`src/rtl/sincos_poly_pkg.sv`:
```
// Shared types and constants for the iterative polynomial sine/cosine block.
//   state_e        : FSM state encoding for sincos_poly_iter
//   C*_R / coef_q  : Taylor coefficients of sin(pi*x/2) and their fixed-point quantiser
//   fold_quadrant  : maps the in-quadrant offset onto the rising quarter-wave
package sincos_poly_pkg;

    typedef enum logic [2:0] {StIdle, StSquare, StHorner, StFinal, StOut} state_e;

    localparam real C1_R = 1.5707963;
    localparam real C3_R = -0.6459641;
    localparam real C5_R = 0.0796926;
    localparam real C7_R = -0.0046817;

    // Real-to-int cast rounds to nearest.
    function automatic int coef_q(input real c, input int unsigned frac_w);
        return int'(c * (2.0 ** frac_w));
    endfunction

    // Odd quadrants run the quarter-wave backwards: u = quarter - r.
    function automatic logic [31:0] fold_quadrant(input logic [31:0] r, input logic odd,
                                                  input int unsigned r_w);
        logic [31:0] quarter;
        quarter = 32'd1 << r_w;
        return odd ? (quarter - r) : r;
    endfunction

endpackage

```
`src/rtl/sincos_fixmul.sv`:
```
// Signed fixed-point multiplier shared by every FSM step.
//   a_i, b_i : Q2.(COEF_W-2) operands
//   p_o      : Q2.(COEF_W-2) product, truncated (floor) after realignment
module sincos_fixmul #(
    parameter int unsigned COEF_W = 18
) (
    input  logic signed [COEF_W-1:0] a_i,
    input  logic signed [COEF_W-1:0] b_i,
    output logic signed [COEF_W-1:0] p_o
);

    logic signed [2*COEF_W-1:0] full;

    assign full = a_i * b_i;
    assign p_o  = COEF_W'(full >>> (COEF_W - 2));

endmodule

```
`src/rtl/sincos_poly_iter.sv`:
```
// Handshaked sin/cos of a full-circle unsigned phase using a 7th-order odd polynomial,
// evaluated by Horner's rule over a single shared multiplier.
//   clock, reset         : rising-edge clock, asynchronous active-high reset
//   in_valid/in_ready    : request handshake; in_phase, in_cos (1 = cosine), in_tag
//   out_valid/out_ready  : result handshake; out_value (signed Q1.(OUT_W-1)), out_tag
module sincos_poly_iter
    import sincos_poly_pkg::*;
#(
    parameter int unsigned PHASE_W = 16,
    parameter int unsigned OUT_W   = 16,
    parameter int unsigned COEF_W  = 18,
    parameter int unsigned TAG_W   = 4
) (
    input  logic               clock,
    input  logic               reset,
    input  logic               in_valid,
    output logic               in_ready,
    input  logic [PHASE_W-1:0] in_phase,
    input  logic               in_cos,
    input  logic [TAG_W-1:0]   in_tag,
    output logic               out_valid,
    input  logic               out_ready,
    output logic [OUT_W-1:0]   out_value,
    output logic [TAG_W-1:0]   out_tag
);

    localparam int unsigned FRAC_W    = COEF_W - 2;
    localparam int unsigned U_W       = PHASE_W - 1;
    localparam int unsigned U_SHIFT   = FRAC_W - (PHASE_W - 2);
    localparam int unsigned RND_SHIFT = FRAC_W - (OUT_W - 1);

    localparam logic [PHASE_W-1:0] QUARTER_P = {2'b01, {(PHASE_W - 2){1'b0}}};

    localparam logic signed [COEF_W-1:0] C1 = COEF_W'(coef_q(C1_R, FRAC_W));
    localparam logic signed [COEF_W-1:0] C3 = COEF_W'(coef_q(C3_R, FRAC_W));
    localparam logic signed [COEF_W-1:0] C5 = COEF_W'(coef_q(C5_R, FRAC_W));
    localparam logic signed [COEF_W-1:0] C7 = COEF_W'(coef_q(C7_R, FRAC_W));

    localparam logic signed [COEF_W:0]  RND_HALF    = {{COEF_W{1'b0}}, 1'b1} << (RND_SHIFT - 1);
    localparam logic signed [COEF_W:0]  OUT_MAX_EXT = {{(COEF_W + 2 - OUT_W){1'b0}},
                                                       {(OUT_W - 1){1'b1}}};
    localparam logic signed [OUT_W-1:0] OUT_MAX     = {1'b0, {(OUT_W - 1){1'b1}}};

    state_e                     state_q;
    logic [1:0]                 cnt_q;
    logic signed [COEF_W-1:0]   u_q, s_q, acc_q, y_q;
    logic                       neg_q;
    logic [TAG_W-1:0]           tag_q;
    logic                       out_valid_q;
    logic [OUT_W-1:0]           out_value_q;
    logic [TAG_W-1:0]           out_tag_q;

    logic                       accept;
    logic [PHASE_W-1:0]         p_full;
    logic [1:0]                 p_q;
    logic [PHASE_W-3:0]         p_r;
    logic [U_W-1:0]             u_fold;
    logic signed [COEF_W-1:0]   u_coef;
    logic signed [COEF_W-1:0]   mul_a, mul_b, mul_p, horner_c;
    logic signed [COEF_W:0]     y_ext, y_rnd;
    logic signed [OUT_W-1:0]    mag, res;

    assign in_ready = (state_q == StIdle) || ((state_q == StOut) && out_ready);
    assign accept   = in_valid && in_ready;

    // Cosine is sine advanced by a quarter turn; the add wraps modulo the full circle.
    assign p_full = in_cos ? (in_phase + QUARTER_P) : in_phase;
    assign p_q    = p_full[PHASE_W-1 -: 2];
    assign p_r    = p_full[PHASE_W-3:0];
    assign u_fold = U_W'(fold_quadrant(32'(p_r), p_q[0], PHASE_W - 2));
    assign u_coef = $signed(COEF_W'(u_fold) << U_SHIFT);

    always_comb begin
        mul_a = acc_q;
        mul_b = u_q;
        case (state_q)
            StSquare: begin
                mul_a = u_q;
                mul_b = u_q;
            end
            StHorner: begin
                mul_a = acc_q;
                mul_b = s_q;
            end
            default: ;
        endcase
    end

    always_comb begin
        horner_c = C1;
        case (cnt_q)
            2'd0:    horner_c = C5;
            2'd1:    horner_c = C3;
            default: horner_c = C1;
        endcase
    end

    sincos_fixmul #(
        .COEF_W (COEF_W)
    ) u_fixmul (
        .a_i (mul_a),
        .b_i (mul_b),
        .p_o (mul_p)
    );

    // Round half up from Q2.FRAC_W to Q1.(OUT_W-1); saturate before applying the sign
    // so the most negative code can never be produced.
    assign y_ext = {y_q[COEF_W-1], y_q};
    assign y_rnd = (y_ext + RND_HALF) >>> RND_SHIFT;
    assign mag   = (y_rnd > OUT_MAX_EXT) ? OUT_MAX : y_rnd[OUT_W-1:0];
    assign res   = neg_q ? -mag : mag;

    always_ff @(posedge clock or posedge reset) begin
        if (reset) begin
            state_q     <= StIdle;
            cnt_q       <= '0;
            u_q         <= '0;
            s_q         <= '0;
            acc_q       <= '0;
            y_q         <= '0;
            neg_q       <= 1'b0;
            tag_q       <= '0;
            out_valid_q <= 1'b0;
            out_value_q <= '0;
            out_tag_q   <= '0;
        end else begin
            case (state_q)
                StSquare: begin
                    s_q     <= mul_p;
                    acc_q   <= C7;
                    cnt_q   <= 2'd0;
                    state_q <= StHorner;
                end
                StHorner: begin
                    acc_q <= horner_c + mul_p;
                    if (cnt_q == 2'd2) begin
                        cnt_q   <= 2'd0;
                        state_q <= StFinal;
                    end else begin
                        cnt_q <= cnt_q + 2'd1;
                    end
                end
                // Two cycles: the final product is registered before rounding and
                // negation so the multiplier never chains into the output adders.
                StFinal: begin
                    if (cnt_q == 2'd0) begin
                        y_q   <= mul_p;
                        cnt_q <= 2'd1;
                    end else begin
                        out_value_q <= res;
                        out_tag_q   <= tag_q;
                        out_valid_q <= 1'b1;
                        cnt_q       <= 2'd0;
                        state_q     <= StOut;
                    end
                end
                StOut: begin
                    if (out_ready) begin
                        out_valid_q <= 1'b0;
                        state_q     <= StIdle;
                    end
                end
                default: ;
            endcase
            // Acceptance overrides the OUT exit so a handoff request starts at once.
            if (accept) begin
                u_q     <= u_coef;
                neg_q   <= p_q[1];
                tag_q   <= in_tag;
                state_q <= StSquare;
            end
        end
    end

    assign out_valid = out_valid_q;
    assign out_value = out_value_q;
    assign out_tag   = out_tag_q;

endmodule

```
`config.mk`:
```
export PLATFORM = asap7
export DESIGN_NAME = sincos_poly_iter
export DESIGN_NICKNAME = d
export VERILOG_FILES = /design/src/rtl/sincos_poly_pkg.sv /design/src/rtl/sincos_fixmul.sv /design/src/rtl/sincos_poly_iter.sv
export SDC_FILE = /design/constraint.sdc
export NUM_CORES = 1
export LEC_CHECK = 0
export BUFFER_PORTS_ARGS = -buffer_cell BUFx4_ASAP7_75t_R
export CAP_MARGIN = 20
export CORE_AREA = 1.2 1.2 23.2 23.4
export CORNER = TC
export DETAILED_ROUTE_END_ITERATION = 6
export DIE_AREA = 0 0 24.4 24.6
export HOLD_SLACK_MARGIN = 8.0
export PLACE_DENSITY_LB_ADDON = 0.05
export RECOVER_POWER = 100
export SKIP_CTS_REPAIR_TIMING = 1
export SLEW_MARGIN = 10
export SYNTH_ARGS = -nofsm -noshare
export SYNTH_HDL_FRONTEND = slang
export SYNTH_SLANG_ARGS = --single-unit
```
`constraint.sdc`:
```
# times in ps, capacitances in fF
create_clock -name clock -period 1470 [get_ports clock]
set_input_delay 294 -clock clock [delete_from_list [all_inputs] [get_ports clock]]
set_output_delay 294 -clock clock [all_outputs]
set_load 1 [all_outputs]
```
### Yosys cells after proc, flatten, opt, wreduce, memory -nomap -nowiden

Cells that the tools add are included.

| storage, ports and cells | value |
|---|---|
| logic and storage cells | 63 |
| input port bits | 25 |
| register bits | 100 |
| output and inout port bits | 22 |

| cells by class | value |
|---|---|
| bitwise gates (word level) | 1 |
| multipliers | 1 |
| multiplexer cells | 19 |
| equality and inequality tests | 11 |
| reduce and logical (&&, ||, !) cells | 13 |
| add/subtract/negate cells | 6 |
| magnitude comparators | 1 |

Operator list:

| kind | count |
|---|---|
| case mux 18 bit (2 select lines) | 2 |
| two-way mux 16 bit | 3 |
| two-way mux 18 bit | 2 |
| multiplier 18 x 18 -> 34 bit | 1 |
| adder 18 x 2 -> 19 bit (second input constant) | 1 |
| adder 18 bit | 1 |
| > comparator 18 x 16 -> 1 bit (second input constant) | 1 |
| adder 16 x 15 -> 16 bit (second input constant) | 1 |
| negator 16 bit | 1 |
| two-way mux 15 bit | 1 |
| subtractor 15 x 14 -> 15 bit (first input constant) | 1 |
| two-way mux 3 bit | 4 |
| case mux 3 bit (4 select lines) | 1 |
| != test 3 bit (second input constant) | 3 |
| == test 3 x 2 -> 1 bit (second input constant) | 2 |
| case mux 2 bit (3 select lines) | 1 |
| nonzero test 5 bit | 1 |
| != test 2 bit (second input constant) | 2 |
| AND reduction 2 bit | 2 |
| AND reduction 4 bit | 1 |
| nonzero test 2 bit | 2 |
| == test 3 x 1 -> 1 bit (second input constant) | 1 |
| == test 3 bit (second input constant) | 1 |
| logical NOT 3 bit | 1 |
| 12 further kinds | 15 |

### Logic depth before layout (Yosys ltp)

Gate-level depths: netlist of run 1.

| logic depth | value |
|---|---|
| depth in word-level cells | 6 |
| depth in mapped cells | 39 |
| depth with buffers taken out | 33 |

### By module

A second synthesis of run 1 with hierarchy kept.

| unflattened totals | value |
|---|---|
| cells, all modules | 2204 |
| area total of the unflattened synthesis | 257.833 um^2 |

By module, submodules not included:

| module | instances | cells an instance | area each (um^2) | sequential area each (um^2) |
|---|---|---|---|---|
| sincos_fixmul | 1 | 1514 | 161.925 | 0.000 |
| sincos_poly_iter | 1 | 690 | 95.907 | 37.908 |

### Worst setup path after synthesis of run 1

No wires, ideal clock.

| timing path | value |
|---|---|
| kind | register to register |
| start | register state_q[1] |
| end | register acc_q[14] |
| buffers on the path | 4 |
| clock period less this slack | 1248.2 ps |
| stages on the path, launching flop included | 36 |
| setup slack | 221.8 ps |
| arrival | 1223.2 ps |
| required time | 1444.9 ps |
| library setup time | 25.1 ps |
| cells stage by stage | DFFASRHQNx1 INVx1 BUFx2 AND3x1 BUFx2 AND2x2 AOI21x1 BUFx2 BUFx2 NAND2x1 FAx1 FAx1 INVx1 FAx1 INVx1 FAx1 INVx1 FAx1 INVx1 FAx1 XNOR2x2 OR3x1 INVx1 AND3x1 AO21x1 XOR2x2 AO22x1 FAx1 INVx1 AO31x2 OA211x2 OAI21x1 OA21x2 OR3x1 XNOR2x2 AOI21x1 |

| between the ends | value |
|---|---|
| longest elaborated chain between the ends | 5 |
| elaborated cells between the ends (all ways) | 8 |
| classes of those cells | 1 x add/sub; 1 x mul; 2 x eq/ne; 3 x mux; 1 x reduce/logical |

RTL lines:

| item | RTL line | text |
|---|---|---|
| start, declared | sincos_poly_iter.sv:44 | `state_e state_q;` |
| start signal, assigned | sincos_poly_iter.sv:115 | `state_q <= StIdle;` |
| start signal, assigned | sincos_poly_iter.sv:132 | `state_q <= StHorner;` |
| start signal, assigned | sincos_poly_iter.sv:138 | `state_q <= StFinal;` |
| == test 3 x 1 -> 1 bit or == test 3 x 2 -> 1 bit (tied branches) | sincos_poly_iter.sv:76, sincos_poly_iter.sv:127 |  |
| two-way mux 18 bit | sincos_poly_iter.sv:76 | `case (state_q)` |
| multiplier 18 x 18 -> 34 bit | sincos_fixmul.sv:14 | `assign full = a_i * b_i;` |
| adder 18 bit | sincos_poly_iter.sv:135 | `acc_q <= horner_c + mul_p;` |
| case mux 18 bit (2 select lines) | sincos_poly_iter.sv:127 | `case (state_q)` |
| end signal, assigned | sincos_poly_iter.sv:135 |  |
| end, declared | sincos_poly_iter.sv:46 | `logic signed [COEF_W-1:0] u_q, s_q, acc_q, y_q;` |

Several ways; a longest one is shown, not always the timed one.
A chain may end at the register's enable or synchronous reset.

### Worst setup path after layout of run 1

| timing path | value |
|---|---|
| start | register state_q[1] |
| end | register acc_q[16] |

Same word-level chain as after synthesis.

==> impl_metrics.csv, run 1 <==
group,metric,value,unit
die,start_util,54.7,%
layout,fill_cells,2811,
logic_synthesis,ys_async_sr_fraction,100,%
worst_setup_path,worstPathMaxFanout,19,
layout,drive_gt1_share,34.5,%
die,dieArea,600,um2
clock_network,cts_made_buffers,9,
worst_setup_path,worstSetupStartpointType,"flip-flop",
routing,vias,17700,
sta,rsz0062_at_grt,"false",
clock_network,clock-root-buffer,"BUFx8",
global_route,use_m3,23.8,%
sta,worst_pin_slew,330,ps
die,io-pin-count,47,
sta,relSlewSlack,-3.14,%
layout,area_delta_synth_final,4.67,%
logic_synthesis,synthCells,2247,
clock_network,cts_tree,"done",
routing,dr.pass1.iters,4,
sta,period_needed,1391,ps
hold_path,min_path_type,"flip-flop to flip-flop",
logic_synthesis,synth-warning-count,1,
worst_setup_path,worstSetupEndpointType,"flip-flop",
layout,register_area,37.9,um2
sta,finalCritPeriodShare,94.7,%
layout,n_antenna_cell,0,
global_route,grt.overflow.total,0,
logic_synthesis,synth.area.top_cells,"FAx1, DFFASRHQNx1, AND2x2",
clock_network,clock-sinks,100,
logic_synthesis,synth.distinct_cells,42,
routing,ant_nets,0,
global_route,use_m4,2.01,%
sta,setup-tns-final,0,ps
sta,hold_viol_final,0,
die,die_height,24.6,um
sta,fmax,719,MHz
global_route,grt.m2_usage,28.5,%
die,die-width,24.4,um
worst_setup_path,required,1523,ps
worst_setup_path,arrival,1444,ps
logic_synthesis,synth_top_cell_area_share,22.1,%
run_status,status,"finished with violations",
routing,routed_wire_length_per_instance,2.21,um
logic_synthesis,synth.most_common_cell,"INVx1",
logic_synthesis,yosysTopAreaCell,"FAx1",
logic_synthesis,synth_common_cells,"INVx1, AND2x2, FAx1, NAND2x1, XNOR2x2",
run,maxCapViolCount,0,
global_route,busiest_layer,"M2",
routing,avgViaCountPerCell,7.07,
worst_setup_path,slowest_delay,92,ps
logic_synthesis,syn_area,262,um2
routing,drtIter0Drc,561,
sta,slew_viol_final,58,
clock_network,insertion_delay,59,ps
placed_design,dp_hpwl,4570,um
routing,drc,0,
clock_network,htreeDepth,3,
global_route,grt_max_degree,69,
routing,routed_wl,5540,um
worst_setup_path,slowest_stage,"OR3x1",
placed_design,port_buffers,46,
logic_synthesis,ys_seq_area_share,14.4,%
layout,multi_input_area,196,um2
die,rows,81,
sta,setup_viol,0,
clock_network,ctsLongestPathBuffers,2,
run_status,violations,"slew limit",
logic_synthesis,yosys_most_used_dff,"DFFASRHQNx1",
worst_setup_path,crit_type,"flip-flop to flip-flop",
logic_synthesis,syn_area_per_cell,0.117,um2
global_route,grt_usage,11.4,%
die,core-area,479,um2
clock_network,clk_pin_slew,20,ps
logic_synthesis,synth_seq_cells,100,
placed_design,globalplace.congestion,0.598,
sta,finClkSkew,5.15,ps
layout,nets,2649,
worst_setup_path,crit_top_cell,"FAx1",
global_route,grt_pass1_vias,16900,
global_route,grt_pass1_wl,8850,um
-- worst max-delay path: cells and delay by family, from the launching register on --
kind,cells,cell delay [ps]
AO/OA/AOI/OAI,10,374
XOR/XNOR,2,96
adder cells (fa/ha/maj),6,302
buffers and inverters,7,243
flip-flops,1,55
AND/OR/NAND/NOR,8,298
-- cell type report --
class	instances	share of cell area, %
timing repair buffer	80	2.89
clock buffer	9	0.573
multi-input combinational	1571	71.4
tie	100	1.59
clock inverter	7	0.398
sequential	100	13.8
inverter	478	7.62
tap	162	1.72
-- registers in the layout, indices dropped and copies added (netlist names) --
name,flops
cnt_q,2
y_q,18
s_q,18
acc_q,18
state_q,3
out_tag,4
neg_q,1
out_valid,1
tag_q,4
u_q,15
out_value,16
-- layer usage --
layer	vias up	wire length, um
M1	6233	-
M2	10500	2120
M3	941	2890
M4	73	477
M5	0	53
M6	0	0
M7	-	0
-- per-stage QoR --
stage | setup WS, ps | area [um2] | util [%] | instances | hold slack, ps
after floorplan | 222 | 267 | - | 2346 | 57.4
after global placement | 116 | 271 | 56.6 | 2486 | 59.4
after detailed placement | 101 | 272 | 56.7 | 2490 | 60.1
after CTS | 96.5 | 275 | 57.3 | 2506 | 59.5
after global routing | 24.1 | 275 | 57.3 | 2507 | 60.5
final | 78.6 | 275 | 57.3 | 2507 | 59.6
-- cells by family after synthesis --
group / count (synthesis) / synth area share, %
fa+ha+maj: 328 / 24.3
other cells: 1 / 0.0167
flops: 100 / 14.4
xor+xnor: 211 / 12.9
compound gates: 293 / 12.5
buf+inv: 575 / 10.8
simple gates: 739 / 25.0
-- path summary, 6_finish.rpt --
check | start | to | slack, ps | depth (start not counted)
setup / recovery | state_q[1] | acc_q[16] | 79 | 33
hold / removal | acc_q[5] | acc_q[5] | 60 | 1
setup reg to reg | state_q[1] | acc_q[16] | 79 | 33
hold reg to reg | acc_q[5] | acc_q[5] | 60 | 1
max in group asynchronous | reset | s_q[15] | 920 | 3
min in group asynchronous | reset | out_value[9] | 314 | 2
-- layout by cell type, fill, tap and decap left out, drive strengths merged, types with 4 or more instances in the layout --
cell type  instances
AND2             297
AND3              48
AND4              16
AO21              68
AO211              4
AO31               5
AO32               4
AOI21             66
BUF               89
DFFASRHQN        100
FA               284
INV              483
MAJ               44
NAND2            189
NAND3              4
NOR2              85
NOR3               4
OA21              91
OA211             13
OA22               4
OAI21             19
OAI22              7
OR2               40
OR3               44
OR4                9
TIEHI            100
XNOR2            136
XOR2              75
Power of run 1 is not shown: default switching activity piles up to over one toggle a cycle in this logic, so the estimate is an artifact.
==> inputs of run 2 (changes only) <==
PLACE_DENSITY = 0.73   (was default)
PLACE_DENSITY_LB_ADDON = default   (was 0.05)
==> impl_metrics.csv, run 2 (same netlist as run 1, synthesis figures left out) <==
group,metric,value,unit
run_status,status,"complete, no violations",
sta,fmax,735,MHz
global_route,grt_usage,10.8,%
sta,relSlewSlack,37.8,%
worst_setup_path,slowest_delay,93,ps
worst_setup_path,crit_top_cell,"FAx1",
placed_design,place_area,272,um2
routing,drc,0,
worst_setup_path,r2r_slack,109,ps
die,start_util,54.7,%
sta,finClkSkew,4.49,ps
worst_setup_path,r2r_cells,30,
clock_network,clock-root-buffer,"BUFx8",
die,rows,81,
clock_network,cts_tree,"done",
sta,whs,59.0,ps
placed_design,dp_hpwl,4360,um
sta,period_needed,1361,ps
sta,slew_viol_final,0,
die,core-area,479,um2
sta,worst_pin_slew,199,ps
layout,n_antenna_cell,0,
hold_path,min_path_type,"flip-flop to flip-flop",
routing,wl_m4,553,um
clock_network,insertion_delay,58,ps
layout,area_delta_synth_final,4.84,%
sta,setup_viol,0,
worst_setup_path,worstSetupEndpointType,"flip-flop",
clock_network,cts_made_buffers,9,
die,io-pin-count,47,
layout,final_cells,2507,
global_route,grt_pass1_wl,8620,um
clock_network,clk_pin_slew,21,ps
clock_network,htreeDepth,3,
worst_setup_path,worstReg2RegStart,"state_q[1]",
placed_design,port_buffers,46,
die,die-width,24.4,um
routing,ant_nets,0,
layout,final_common_cell,"INVx1",
sta,finalCritPeriodShare,92.6,%
layout,nets,2649,
sta,hold_viol_final,0,
sta,rsz0062_at_grt,"false",
routing,routed_wire_length_per_instance,2.10,um
clock_network,ctsLongestPathBuffers,2,
layout,drive_gt1_share,34.5,%
routing,wl_m2,1820,um
worst_setup_path,arrival,1412,ps
layout,final_cell_mix,"INVx1, AND2x2, FAx1",
sta,setup-tns-final,0,ps
worst_setup_path,required,1521,ps
run,maxCapViolCount,0,
routing,drtIter0Drc,364,
layout,top_regs,"acc_q x18, s_q x18, y_q x18",
routing,vias,17700,
clock_network,clock-sinks,100,
worst_setup_path,worstSetupEndpoint,"acc_q[16]",
global_route,grt_max_degree,80,
die,dieArea,600,um2
worst_setup_path,worstSetupStartpointType,"flip-flop",
placed_design,globalplace.congestion,0.604,
worst_setup_path,worstPathMaxFanout,18,
worst_setup_path,crit_start,"state_q[1]",
routing,dr.pass1.iters,4,
worst_setup_path,regToRegEndpoint,"acc_q[16]",
layout,fin_area,275,um2
worst_setup_path,crit_type,"flip-flop to flip-flop",
routing,avgViaCountPerCell,7.06,
placed_design,dp.cells,2489,
routing,dr_wl_m3,2840,um
global_route,grt_pass1_vias,17500,
routing,routed_wl,5270,um
die,die_height,24.6,um
global_route,grt.overflow.total,0,
layout,fill_cells,2547,
worst_setup_path,slowest_stage,"OR3x1",
==> run 2: critical path, delay by kind of cell, from the launching register on <==
kind	cells	cell delay, ps
DFF	1	62
and+or+nand+nor	10	371
AOI/OAI and AO/OA	10	368
buffers and inverters	3	101
xor gates and xnor gates	2	96
adders and majority gates	5	338
==> run 2: per-stage QoR <==
step	utilization [%]	worst slack, ps
after floorplan	-	222
after global placement	56.6	165
after detailed placement	56.7	131
after CTS	57.4	120
after global routing	57.4	60.3
final	57.4	109
==> run 2: cell type report <==
cell class	instances	area (um2)	share of cell area, %
multi-input cells	1571	196	71.3
repair buffers	80	7.74	2.81
clock inverters	6	1.53	0.556
clock buffers	10	1.78	0.646
tie cells	100	4.37	1.59
flip-flops and latches	100	37.9	13.8
inverters	478	20.9	7.61
well taps	162	4.72	1.72
==> run 2: metal layers <==
layer,global-route usage [%],vias up,part of all wire (%)
M7,0,-,0
M6,0,0,0
M5,0.967,0,1.0
M4,1.43,55,10
M3,23.7,1071,54
M2,26.2,10300,35
M1,-,6237,-
==> run 2: how the worst min path moves through the flow <==
stage | from | to | cells past startpoint
5_1_grt | acc_q[5] | acc_q[5] | 1
2_1_floorplan | acc_q[5] | acc_q[5] | 1
6_report | acc_q[5] | acc_q[5] | 1
3_3_place_gp | acc_q[5] | acc_q[5] | 1
4_1_cts | acc_q[5] | acc_q[5] | 1
3_5_place_dp | acc_q[5] | acc_q[5] | 1
Power of run 2 is left out for the same reason.
==> inputs of run 3 (changes only) <==
RECOVER_POWER = 25   (was 100)
==> impl_metrics.csv, run 3 (same netlist as run 1, synthesis figures left out) <==
group,metric,value,unit
run_status,status,"complete, no violations",
clock_network,htreeDepth,3,
die,io-pin-count,47,
worst_setup_path,crit_family,"simple AND/OR/NAND/NOR gates",
hold_path,hold_path.startpoint,"acc_q[5]",
die,die_height,24.6,um
routing,dr.pass1.iters,4,
layout,nets,2649,
worst_setup_path,r2r_cells,30,
routing,routed_wire_length_per_instance,2.10,um
worst_setup_path,crit_type,"flip-flop to flip-flop",
sta,relSlewSlack,38.1,%
sta,fmax,735,MHz
placed_design,preCtsSetupSlack,131,ps
routing,ant_nets,0,
layout,drive_gt1_share,34.5,%
routing,drtIter0Drc,367,
worst_setup_path,cp_num_buf_inv,3,
sta,setup_viol,0,
global_route,grt_usage,10.8,%
placed_design,globalplace.congestion,0.604,
layout,fill_cells,2546,
layout,final_common_cell,"INVx1",
clock_network,clk_pin_slew,21,ps
sta,finClkSkew,5.01,ps
sta,fin_ws,110,ps
placed_design,dp_hpwl,4360,um
worst_setup_path,required,1522,ps
worst_setup_path,crit_top_cell,"FAx1",
hold_path,hold_depth,1,
worst_setup_path,worstReg2RegStart,"state_q[1]",
die,start_util,54.7,%
sta,setup-tns-final,0,ps
global_route,grt_pass1_vias,17500,
hold_path,min_path_type,"flip-flop to flip-flop",
die,dieArea,600,um2
routing,vias,17800,
worst_setup_path,worstSetupEndpointType,"flip-flop",
layout,multi_input_area,196,um2
worst_setup_path,arrival,1412,ps
layout,register_area,37.9,um2
layout,n_antenna_cell,0,
die,core-area,479,um2
worst_setup_path,worstSetupStartpointType,"flip-flop",
routing,routed_wl,5270,um
sta,worst_pin_slew,198,ps
layout,final_cell_mix,"INVx1, AND2x2, FAx1",
clock_network,clock-sinks,100,
sta,rsz0062_at_grt,"false",
clock_network,cts_tree,"done",
worst_setup_path,regToRegEndpoint,"acc_q[16]",
run,maxCapViolCount,0,
layout,area_delta_synth_final,4.96,%
clock_network,ctsLongestPathBuffers,2,
worst_setup_path,slowest_stage,"OR3x1",
global_route,grt_pass1_wl,8620,um
global_route,grt_max_degree,80,
die,die-width,24.4,um
worst_setup_path,r2r_slack,110,ps
global_route,grt.overflow.total,0,
clock_network,clock-root-buffer,"BUFx8",
sta,period_needed,1360,ps
clock_network,cts_made_buffers,9,
routing,avgViaCountPerCell,7.10,
layout,fin_util,57.5,%
clock_network,insertion_delay,59,ps
layout,top_regs,"acc_q x18, s_q x18, y_q x18",
hold_path,hold_end,"acc_q[5]",
sta,slew_viol_final,0,
sta,hold_viol_final,0,
routing,drc,0,
placed_design,port_buffers,46,
worst_setup_path,worstPathMaxFanout,18,
die,rows,81,
sta,finalCritPeriodShare,92.5,%
worst_setup_path,slowest_delay,93,ps
run 3: cell count changes in the layout (fill, tap and decap cells not counted):
| cell | change |
|---|---|
| BUFx3 | +3 |
| AND3x1 | -1 |
| BUFx2 | -4 |
| BUFx16f | +1 |
| AND3x2 | +1 |
run 3: area by class of cell:
cell class / count / area share [%]
Multi-Input combinational cell: 1571 / 71.2
Sequential cell: 100 / 13.8
Inverter: 478 / 7.60
Timing Repair Buffer: 80 / 2.92
Tap cell: 162 / 1.71
Tie cell: 100 / 1.59
Clock buffer: 10 / 0.646
Clock inverter: 6 / 0.556
run 3: layer usage:
layer  routed length (um)  GRT usage, %  vias to the layer above
M5                     55         0.967                        0
M7                      0             0                        -
M3                   2840          23.7                     1108
M6                      0             0                        0
M4                    540          1.43                       55
M2                   1830          26.2                    10400
M1                      -             -                     6236
run 3: how the worst max path moves through the flow:
| stage | startpoint | end | slack, ps | cells after the start |
|---|---|---|---|---|
| 2_1_floorplan | state_q[1] | acc_q[14] | 222 | 35 |
| 3_3_place_gp | state_q[1] | acc_q[14] | 165 | 32 |
| 3_5_place_dp | state_q[1] | acc_q[16] | 131 | 30 |
| 4_1_cts | state_q[1] | acc_q[16] | 120 | 30 |
| 5_1_grt | state_q[1] | acc_q[16] | 67 | 30 |
| 6_report | state_q[1] | acc_q[16] | 110 | 30 |
run 3: stage by stage:
step	std cells	hold WS, ps	instance area, um2
floorplan	2346	57.4	267
finish	2507	59.0	275
CTS	2505	59.1	275
global route	2507	60.8	275
global placement	2487	58.9	272
detailed placement	2489	59.7	272
Power of run 3 is left out for the same reason.
